===== src/rtl/ising_instr_sequencer.sv =====
// Instruction sequencer: replays a small stored program of FIFO push/pop words,
// issuing each word's strobes once every FIFO it touches is ready.
module ising_instr_sequencer #(
  parameter int NUM_BITS = 8,
  parameter int INSTR_AW = 4
) (
  input  logic                clk,
  input  logic                rst,
  input  logic                instr_wr_en,
  input  logic [15:0]         instr_wr_data,
  input  logic                prog_clr,
  input  logic                run_trig,
  input  logic                halt,
  input  logic                a_full,
  input  logic                c_full,
  input  logic                a_empty,
  input  logic                b_empty,
  input  logic                c_empty,
  output logic                a_push,
  output logic                c_push,
  output logic [NUM_BITS-1:0] a_push_data,
  output logic [NUM_BITS-1:0] c_push_data,
  output logic                a_pop,
  output logic                b_pop,
  output logic                c_pop,
  output logic [15:0]         instr_count,
  output logic [INSTR_AW:0]   prog_len,
  output logic [2:0]          ex_state,
  output logic                busy,
  output logic                wr_err
);

  localparam int DEPTH = 1 << INSTR_AW;
  localparam logic [INSTR_AW:0] PROG_MAX = (INSTR_AW + 1)'(DEPTH);
  localparam logic [INSTR_AW:0] LEN_ONE  = (INSTR_AW + 1)'(1);

  typedef enum logic [2:0] {
    ST_IDLE  = 3'd0,
    ST_FETCH = 3'd1,
    ST_ISSUE = 3'd2,
    ST_DONE  = 3'd3
  } state_t;

  state_t              state_reg, state_next;
  logic [INSTR_AW-1:0] pc_reg, pc_next;
  logic [15:0]         instr_count_reg, instr_count_next;
  logic [INSTR_AW:0]   prog_len_reg, prog_len_next;
  logic                wr_err_reg, wr_err_next;

  logic [15:0]         instr_mem [DEPTH];
  logic [15:0]         instr_reg;

  logic                wr_accept;
  logic                prog_full;
  logic                last_instr;
  logic [2:0]          pop_req, pop_ok, fifo_empty;
  logic [1:0]          push_req, push_ok, fifo_full;
  logic                ready;
  logic                fire;
  logic [NUM_BITS-1:0] operand;
  logic                unused_bits;

  assign busy      = (state_reg == ST_FETCH) || (state_reg == ST_ISSUE);
  assign prog_full = (prog_len_reg == PROG_MAX);
  assign wr_accept = instr_wr_en && !busy && !prog_full && !prog_clr;

  // Program store: writes only land while idle, so they never race the fetch read.
  always_ff @(posedge clk) begin
    if (wr_accept) begin
      instr_mem[prog_len_reg[INSTR_AW-1:0]] <= instr_wr_data;
    end
    if (state_reg == ST_FETCH) begin
      instr_reg <= instr_mem[pc_reg];
    end
  end

  // Instruction decode: bits [2:0] pop a/b/c, bits [5:4] push a/c.
  assign fifo_empty = {c_empty, b_empty, a_empty};
  assign fifo_full  = {c_full, a_full};

  generate
    for (genvar gi = 0; gi < 3; gi++) begin : g_pop
      assign pop_req[gi] = instr_reg[gi];
      assign pop_ok[gi]  = !pop_req[gi] || !fifo_empty[gi];
    end
    for (genvar gi = 0; gi < 2; gi++) begin : g_push
      assign push_req[gi] = instr_reg[4 + gi];
      assign push_ok[gi]  = !push_req[gi] || !fifo_full[gi];
    end
  endgenerate

  assign ready       = (&pop_ok) && (&push_ok);
  assign fire        = (state_reg == ST_ISSUE) && ready && !halt;
  assign operand     = NUM_BITS'(instr_reg[15:8]);
  assign unused_bits = ^{instr_reg[7:6], instr_reg[3]};

  assign a_pop       = fire && pop_req[0];
  assign b_pop       = fire && pop_req[1];
  assign c_pop       = fire && pop_req[2];
  assign a_push      = fire && push_req[0];
  assign c_push      = fire && push_req[1];
  assign a_push_data = a_push ? operand : '0;
  assign c_push_data = c_push ? operand : '0;

  assign last_instr  = (({1'b0, pc_reg} + LEN_ONE) == prog_len_reg);

  // Program length and write-error bookkeeping.
  always_comb begin
    prog_len_next = prog_len_reg;
    wr_err_next   = wr_err_reg;
    if (!busy && prog_clr) begin
      prog_len_next = '0;
      wr_err_next   = 1'b0;
    end else if (instr_wr_en) begin
      if (busy || prog_full) begin
        wr_err_next = 1'b1;
      end else begin
        prog_len_next = prog_len_reg + LEN_ONE;
      end
    end
  end

  always_comb begin
    state_next       = state_reg;
    pc_next          = pc_reg;
    instr_count_next = instr_count_reg;
    if (halt) begin
      state_next = ST_IDLE;
    end else begin
      case (state_reg)
        ST_IDLE, ST_DONE: begin
          if (run_trig) begin
            if (prog_len_reg == '0) begin
              state_next = ST_DONE;
            end else begin
              pc_next          = '0;
              instr_count_next = '0;
              state_next       = ST_FETCH;
            end
          end
        end
        ST_FETCH: state_next = ST_ISSUE;
        ST_ISSUE: begin
          if (ready) begin
            if (instr_count_reg != 16'hFFFF) begin
              instr_count_next = instr_count_reg + 16'd1;
            end
            if (last_instr) begin
              state_next = ST_DONE;
            end else begin
              pc_next    = pc_reg + INSTR_AW'(1);
              state_next = ST_FETCH;
            end
          end
        end
        default: state_next = ST_IDLE;
      endcase
    end
  end

  always_ff @(posedge clk) begin
    if (rst) begin
      state_reg       <= ST_IDLE;
      pc_reg          <= '0;
      instr_count_reg <= '0;
      prog_len_reg    <= '0;
      wr_err_reg      <= 1'b0;
    end else begin
      state_reg       <= state_next;
      pc_reg          <= pc_next;
      instr_count_reg <= instr_count_next;
      prog_len_reg    <= prog_len_next;
      wr_err_reg      <= wr_err_next;
    end
  end

  assign instr_count = instr_count_reg;
  assign prog_len    = prog_len_reg;
  assign ex_state    = state_reg;
  assign wr_err      = wr_err_reg;

endmodule

===== config.mk =====
export PLATFORM = asap7
export DESIGN_NAME = ising_instr_sequencer
export DESIGN_NICKNAME = d
export VERILOG_FILES = /design/src/rtl/ising_instr_sequencer.sv
export SDC_FILE = /design/constraint.sdc
export NUM_CORES = 1
export LEC_CHECK = 0
export BUFFER_PORTS_ARGS = -buffer_cell BUFx2_ASAP7_75t_R
export CORE_UTILIZATION = 25
export CORNER = BC
export CTS_BUF_LIST = BUFx4_ASAP7_75t_R BUFx8_ASAP7_75t_R
export DETAILED_ROUTE_END_ITERATION = 8
export MAX_ROUTING_LAYER = M5
export PLACE_DENSITY = 0.42
export RECOVER_POWER = 100
export SETUP_SLACK_MARGIN = 15.0
export SLEW_MARGIN = 0
export SYNTH_ARGS = -nofsm -noshare
export SYNTH_HDL_FRONTEND = slang
export SYNTH_SLANG_ARGS = --single-unit

===== constraint.sdc =====
# times in ps, capacitances in fF
create_clock -name clk -period 315 [get_ports clk]
set_clock_uncertainty 5 [all_clocks]
set_input_delay 78.75 -clock clk [delete_from_list [all_inputs] [get_ports clk]]
set_output_delay 78.75 -clock clk [all_outputs]
set_load 0.5 [all_outputs]

---- Yosys cells after proc, flatten, opt, wreduce, memory -nomap -nowiden ----
Memory sizes are Yosys's and may differ from the RTL's. A register that Yosys moved wholly into a read port is not among the register bits.
Cells that the tools add are included.
word-level totals
  bits in registers ....................... 29
  memory bits (writable) .................. 256
  input bits .............................. 27
  output and inout port bits .............. 47
  logic and storage cells ................. 88
  memories ................................ 1
cells by class
  $add $sub $neg .......................... 4
  equal/unequal tests ..................... 11
  muxes and demuxes ....................... 19
  bitwise logic cells ..................... 2
  reduce and logical (&&, ||, !) cells .... 46
memories
  memory     words  width  read ports  clocked after Yosys merged registers in  wr ports  RTL line  source
  instr_mem  16     16     1           1                                        1         50        logic [15:0] instr_mem [DEPTH];
operators by type and width
  kind                                                  number
  2-to-1 mux 16 bit                                     4
  one-hot mux 16 bit (2 select lines)                   1
  adder 16 x 1 -> 16 bit (second input constant)        1
  2-to-1 mux 4 bit                                      4
  2-to-1 mux 8 bit                                      2
  != test 16 bit (second input constant)                1
  logical NOT 1 bit                                     14
  logical AND 1 bit                                     12
  AND reduction 6 bit                                   2
  one-hot mux 3 bit (3 select lines)                    1
  != test 2 bit (second input constant)                 4
  one-hot mux 4 bit (2 select lines)                    1
  AND reduction 2 bit                                   4
  logical OR 1 bit                                      7
  equality test 3 x 2 -> 1 bit (second input constant)  2
  2-to-1 mux 3 bit                                      2
  OR reduction 2 bit                                    3
  adder 4 x 1 -> 5 bit (second input constant)          1
  adder 5 x 1 -> 5 bit (second input constant)          1
  equality test 5 bit                                   1
  equality test 5 bit (second input constant)           1
  logical NOT 5 bit                                     1
  adder 4 x 1 -> 4 bit (second input constant)          1
  2-to-1 mux 2 bit                                      2
  other kinds (7)                                       9

---- Longest topological paths before layout ----
Gate-level depths: netlist of run 1.
  depth in word-level cells ............... 8
  gate-level depth with buffers ........... 11
  depth with buffers taken out ............ 7

---- Least setup slack after synthesis of run 1 ----
No wires, ideal clock.
  kind .................................... in2out
  start point ............................. input port c_empty
  end point ............................... output port a_push_data[0]
  arrival ................................. 201.8 ps
  required time ........................... 231.2 ps
  setup slack ............................. 29.4 ps
  stages .................................. 5
  buffers on the path ..................... 1
  cells stage by stage .................... AO222x2 > OR4x1 > OR2x2 > BUFx2 > NOR2x1
between the ends
  longest elaborated chain between the ends .. 8
RTL lines
  item                            RTL line  source
  start: declaration              18        input logic c_empty,
  logical NOT 1 bit               84        assign pop_ok[gi] = !pop_req[gi] || !fifo_empty[gi];
  logical OR 1 bit                84
  AND reduction 3 bit             92        assign ready = (&pop_ok) && (&push_ok);
  logical AND 1 bit               92
  logical AND 1 bit (2 in a row)  93        assign fire = (state_reg == ST_ISSUE) && ready && !halt;
  logical AND 1 bit               100       assign a_push = fire && push_req[0];
  2-to-1 mux 8 bit                102       assign a_push_data = a_push ? operand : '0;
  end: declaration                21        output logic [NUM_BITS-1:0] a_push_data,
No other way between the ends.

---- Final worst setup path of run 1 ----
  start point ............................. register instr_reg[4] (read register of instr_mem)
  end point ............................... output port a_push_data[6]
between the ends
  longest elaborated chain between the ends .. 8
RTL lines
  item                            RTL line  source
  start: declaration              51        logic [15:0] instr_reg;
  logical NOT 1 bit               88        assign push_ok[gi] = !push_req[gi] || !fifo_full[gi];
  logical OR 1 bit                88
  AND reduction 2 bit             92
  logical AND 1 bit               92
  logical AND 1 bit (2 in a row)  93
  logical AND 1 bit *             100
  2-to-1 mux 8 bit *              102
Mark *: on every way between the ends. The rest lies on a longest branch, timed or not.

==> impl_results.md, run 1 <==
- Status: finished with violations
- Violated checks: negative setup slack
- Sequential cell area: between 70 and 80 µm²
- Number of global-route vias before repair: ~10,000
- Mapped cell area: about 170 µm²
- Synthesized flop and latch total: 249
- Worst Max-Slew Pin Slew: about 130 ps
- Die H: about 28 µm
- # setup viols final: 18
- Worst slew margin: between 50% and 60%
- # port buffers: 69
- Yosys top cell area share: between 40% and 50%
- Post-route DRC: 0
- Most common cell in the netlist: DFFHQNx1
- Root Buffer Master: BUFx8
- Longest Clk Path Bufs: 3
- Share of layout cells above drive strength 1: between 20% and 30%
- Crit-path slowest cell: DFFHQNx2
- Htree depth: 1
- Total CTS buffers: 31
- Skew-Pair Late Insertion Delay: just under 70 ps
- Main combinational cell family by area after synthesis: simple AND/OR/NAND/NOR gates
- Worst IR drop on VDD: 3.82 mV
- Drt via density: 7.09
- Post-synthesis sequential area ratio: between 40% and 50%
- DPL Wire Length: about 2.8 mm
- # hold bufs at CTS: 0
- Crit path DAT: roughly 240 ps
- Critical Path, Cell by Cell: INVx1, AO222x2, OR4x1, OR2x6, NOR2x1, BUFx3
- Worst Setup Start Kind: flip-flop
- Largest cells by area after synthesis: DFFHQNx1 42%, AO21x1 12%, NOR2x1 12%
- Fmax: around 3100 MHz
- Leakage power figure: 127 nW
- Rows: 97
- Multi-input logic area: roughly 87 µm²
- Drt first pass iters: 4
- CP Max Fanout: 9
- Final Routed Wirelength: roughly 4.4 mm
- Asr flop ratio synth: 0%
- GRT Util Overall: under 10%
- Setup WS post-layout: -11.4 ps
- Most frequent cells after synthesis: 249 x DFFHQNx1, 240 x AO21x1, 235 x NOR2x1
- Sink Count: between 200 and 250
- Syn nets: 1,430
- PwrDens: between 15,000 and 20,000 nW/µm²
- Adder-Cell Fraction of Synth Area: 0%
- Diode count: 0
- Max cap viols: 0
- Fin Setup TNS: -175 ps
- # IOs: 74
- Mean Syn Cell Area: ~0.12 µm²
- Max Slew Vio Count: 0
- Via count: 12,060
- Global-route wire length before repair: about 6.4 mm
- Die width: 28.4 µm
- Initial DRC count: between 200 and 250
- Period utilisation layout: 104%
- Worst-path clk slew: approximately 12 ps
- Final Cell Area: 190 µm²
- Synthesis-to-layout area growth: 9.23%
- Top_reg_cell synth: DFFHQNx1
- Minimum clock period: about 330 ps
- Gate Count Post-Synth: ~1,400
- CTS tree: built
- Endpoint class of the critical path: output port
- RSZ-0062 raised after global routing: true
- Largest net degree at the start of global routing: 45
- Fill cells: between 3,000 and 4,000
- WL per Instance: 2.61 µm
- Area after DPL: between 150 and 200 µm²
- Worst path max stage delay: approximately 44 ps
- Crit path required time: approximately 230 ps
- Grt ovf: 0
- XOR/XNOR Fraction of Synth Area: less than 1%
- Crit Path Class: flip-flop to output port
- Routability Congestion: 0.579
- Largest area contributor in the netlist: DFFHQNx1
- Compound-gate portion of the synthesized area: roughly 23%
- Initial Utilization: 25.2%
- DIE AREA: ~800 µm²
- Core area: roughly 690 µm²
- Max FFs per register: approximately 210
- Final Hold Vio Count: 0
- Post-synthesis simple-gate area fraction: about a quarter
- Hold Crit Class: input port to flip-flop
- Synthesis Warnings: 1
- Synth cell types: 37
- Fin nets: about 1,500
- Antenna-violating nets left: 0
-- final cells by class --
type,count,share of cell area (%)
Inverter,124,2.88
Timing Repair Buffer,112,4.87
Clock inverter,5,0.215
Tap cell,243,3.74
Multi-Input combinational cell,918,45.6
Sequential cell,249,38.3
Tie cell,1,0.0231
Clock buffer,50,4.34
-- per-stage QoR --
stage | instances | util, % | worst slack, ps | total power [mW] | hold WS [ps]
floorplan | 1403 | - | 29.4 | 1.80 | 36.3
global placement | 1643 | 26.3 | 1.92 | 1.86 | 38.3
detailed placement | 1643 | 26.3 | 1.24 | 1.86 | 38.7
CTS | 1702 | 27.6 | -13.5 | 2.99 | 24.3
global route | 1702 | 27.5 | -19.5 | 3.05 | 24.8
finish | 1702 | 27.5 | -11.4 | 2.96 | 28.4
-- where the power goes --
group          leakage [nW]  switching [mW]  internal [mW]
combinational          85.2           0.164          0.224
clock                  7.37           0.460          0.673
sequential             34.1          0.0826           1.36
total                   127           0.706           2.26
-- what timing repair did --
action                                  4_1_cts  5_1_grt
pin swaps                                     1        0
gates resized for setup                      26        0
endpoints found under the hold margin         0        0
endpoints found under the setup margin       21       21
setup buffers                                 4        0
-- worst paths after layout --
path                                       from         endpoint  slack (ps)  depth (start not counted)
worst min-delay path                        rst        pc_reg[0]          28                          2
worst max register to register   instr_count[0]  instr_count[10]          35                          7
worst min register to register  instr_count[11]  instr_count[11]          39                          1
worst max-delay path               instr_reg[4]   a_push_data[6]         -11                          6
-- logic make-up (layout without fill, tap and decap cells) --
logic type | after synthesis | after routing
compound gates | 406 | 406
xor+xnor | 5 | 5
buf+inv | 235 | 291
flops | 249 | 249
other cells | 1 | 1
simple gates | 507 | 507
-- worst max-delay path: cells and delay by family, from the launching register on --
kind	cells	cell delay (ps)
buf+inv	2	20
flops	1	44
simple gates	3	76
compound gates	1	29
-- cells in the final DEF (no fill, tap or decap), drive strengths merged, types with 7 or more instances in the layout --
master  instances
DFFHQN        249
AO21          247
NOR2          236
BUF           162
INV           129
OA211          85
NAND2          83
OR3            69
AND2           46
OA21           33
AND3           27
OAI21          19
AND4           19
AO32           10
OR2            10
AOI21           7
-- layer usage --
metal,track usage [%],wire length [µm],up-vias
M1,-,-,4748
M3,12.0,1940,486
M7,-,0,-
M6,-,0,0
M4,1.15,245,74
M5,0.973,92,0
M2,17.5,2160,6752
Power figures use the tool's default switching activity.
==> run 2: changes to the inputs <==
- PLACE_DENSITY: 0.42 -> default
- PLACE_DENSITY_LB_ADDON: default -> 0.08
==> run 2 against run 1 <==
The flow still finishes with violations (negative setup slack). Via count decreased by 2.3%. Setup slack got worse by 8.5 ps. Register-to-register slack got worse by 26 ps. Non-clock buffer count increased by 7. Sequential share of layout area decreased by 0.39 points. Combinational power increased by 2%. Critical endpoint is now c_push_data[7].
==> impl_results.md, run 2 (synthesis gave the netlist of run 1 again) <==
- Diode count: 0
- Final Hold Vio Count: 0
- Fin nets: 1,474
- CP startpoint: instr_reg[4]
- GRT Util Overall: between 8 and 9%
- Worst Max-Slew Pin Slew: between 200 and 250 ps
- Die H: 28.4 µm
- DIE AREA: between 800 and 900 µm²
- Worst R2R End: instr_reg[14]
- R2R Path Start: pc_reg[0]
- Period utilisation layout: 106%
- Reg2Reg Depth: 7
- Grt ovf: 0
- WL per Instance: between 2 and 3 µm
- Htree depth: 2
- Synthesis-to-layout area growth: 10.3%
- Root Buffer Master: BUFx8
- Post-route DRC: 0
- Worst IR drop on VDD: between 3 and 4 mV
- Crit path required time: between 200 and 250 ps
- Endpoint class of the critical path: output port
- Violated checks: negative setup slack
- Die width: approximately 28 µm
- Final Routed Wirelength: between 4 and 5 mm
- Worst Setup Start Kind: flip-flop
- RSZ-0062 raised after global routing: true
- Worst hold slack: ~32 ps
- Total CTS buffers: 34
- Commonest non-fill, non-tap cells in the layout: 249 x DFFHQNx1, 240 x AO21x1, 225 x NOR2x1, 122 x INVx1, 85 x OA211x2
- Rows: 97
- Skew-Pair Late Insertion Delay: about 62 ps
- Core area: about 690 µm²
- Fill cells: 3,324
- CP Max Fanout: 4
- Number of global-route vias before repair: 10,779
- Hold Crit Class: input port to flip-flop
- Fin Setup TNS: -337 ps
- Drt via density: 6.87
- Non-Filler Instances: between 1,500 and 2,000
- Most common cell after layout, fill and taps aside: DFFHQNx1
- Leakage power figure: roughly 130 nW
- # IOs: 74
- Antenna-violating nets left: 0
- Routability Congestion: 0.573
- Crit Path Class: flip-flop to output port
- DPL Wire Length: just under 3 mm
- Share of layout cells above drive strength 1: 25.9%
- Minimum clock period: between 300 and 400 ps
- Global-route wire length before repair: between 6 and 7 mm
- Fmax: ~3000 MHz
- Drt first pass iters: 4
- Max FFs per register: 208
- CTS tree: built
- PwrDens: around 16,000 nW/µm²
- Hold Path Depth: 3
- # hold bufs at CTS: 0
- Crit path DAT: 251 ps
- # setup viols final: 20
- Longest Clk Path Bufs: 3
- Max cap viols: 0
- Status: finished with violations
- Worst-path clk slew: about 12 ps
- Setup WS post-layout: -20.0 ps
- Initial Utilization: between 20% and 30%
- R2r setup slk: ~9.3 ps
- # port buffers: between 60 and 70
- Via count: about 12,000
- Worst slew margin: about a third
- Sink Count: between 200 and 250
- DP Cell Count: 1,647
- Largest net degree at the start of global routing: 63
- Initial DRC count: ~210
- Max Slew Vio Count: 0
- Worst Setup EP: c_push_data[7]
[run 2: changes by cell type in the layout (fill, tap and decap cells not counted), sizes merged]
cell / change
BUF: +12
[run 2: layer usage]
| layer | global-route usage [%] | vias up | routed length [µm] |
|---|---|---|---|
| M3 | 13.2 | 303 | 2090 |
| M7 | - | - | 0 |
| M5 | 1.52 | 0 | 112 |
| M1 | - | 4769 | - |
| M4 | 1.48 | 86 | 191 |
| M6 | - | 0 | 0 |
| M2 | 17.5 | 6623 | 2230 |
[run 2: worst max-delay path, cell delays in order, from the launching register on]
cell and delay (ps):
DFFHQNx1 40, INVx1 9, AO222x2 33, OR4x2 38, OR2x6 25, BUFx6f 16
NOR2x1 8, BUFx3 13
[run 2: power by group]
part	switching [mW]	internal, mW
clock network	0.467	0.714
logic	0.168	0.227
registers	0.0849	1.36
total	0.719	2.30
[run 2: worst min path at each step]
stage                               start         endpoint  slack, ps
after global routing                 halt      ex_state[0]         28
after global placement    instr_count[11]  instr_count[11]         39
after detailed placement  instr_count[11]  instr_count[11]         38
after CTS                            halt      ex_state[0]         26
final                                halt      ex_state[0]         32
after floorplan           instr_count[11]  instr_count[11]         36
[run 2: final cells by class]
cell class	count	area (µm²)	share of cell area, %
multi-input cells	918	87.0	45.4
flip-flops and latches	249	72.6	37.9
well taps	243	7.09	3.70
inverters	124	5.48	2.86
clock inverters	5	0.306	0.160
repair buffers	119	10.1	5.28
tie cells	1	0.0437	0.0228
clock buffers	55	8.82	4.61
[run 2: what timing repair did]
item / CTS / global route
gates resized for setup: 36 / 6
pin swaps: 1 / 0
gates cloned: 0 / 0
setup buffers: 7 / 0
setup endpoints to repair: 21 / 21
[run 2: stage by stage]
stage	total power [mW]	setup WS, ps	area [µm²]	util (%)
final	3.02	-20.0	191	27.8
after global routing	3.12	-33.2	191	27.8
after CTS	3.05	-25.9	192	27.9
after detailed placement	1.86	-10.5	181	26.3
after global placement	1.86	-9.39	181	26.3
after floorplan	1.80	29.4	174	-
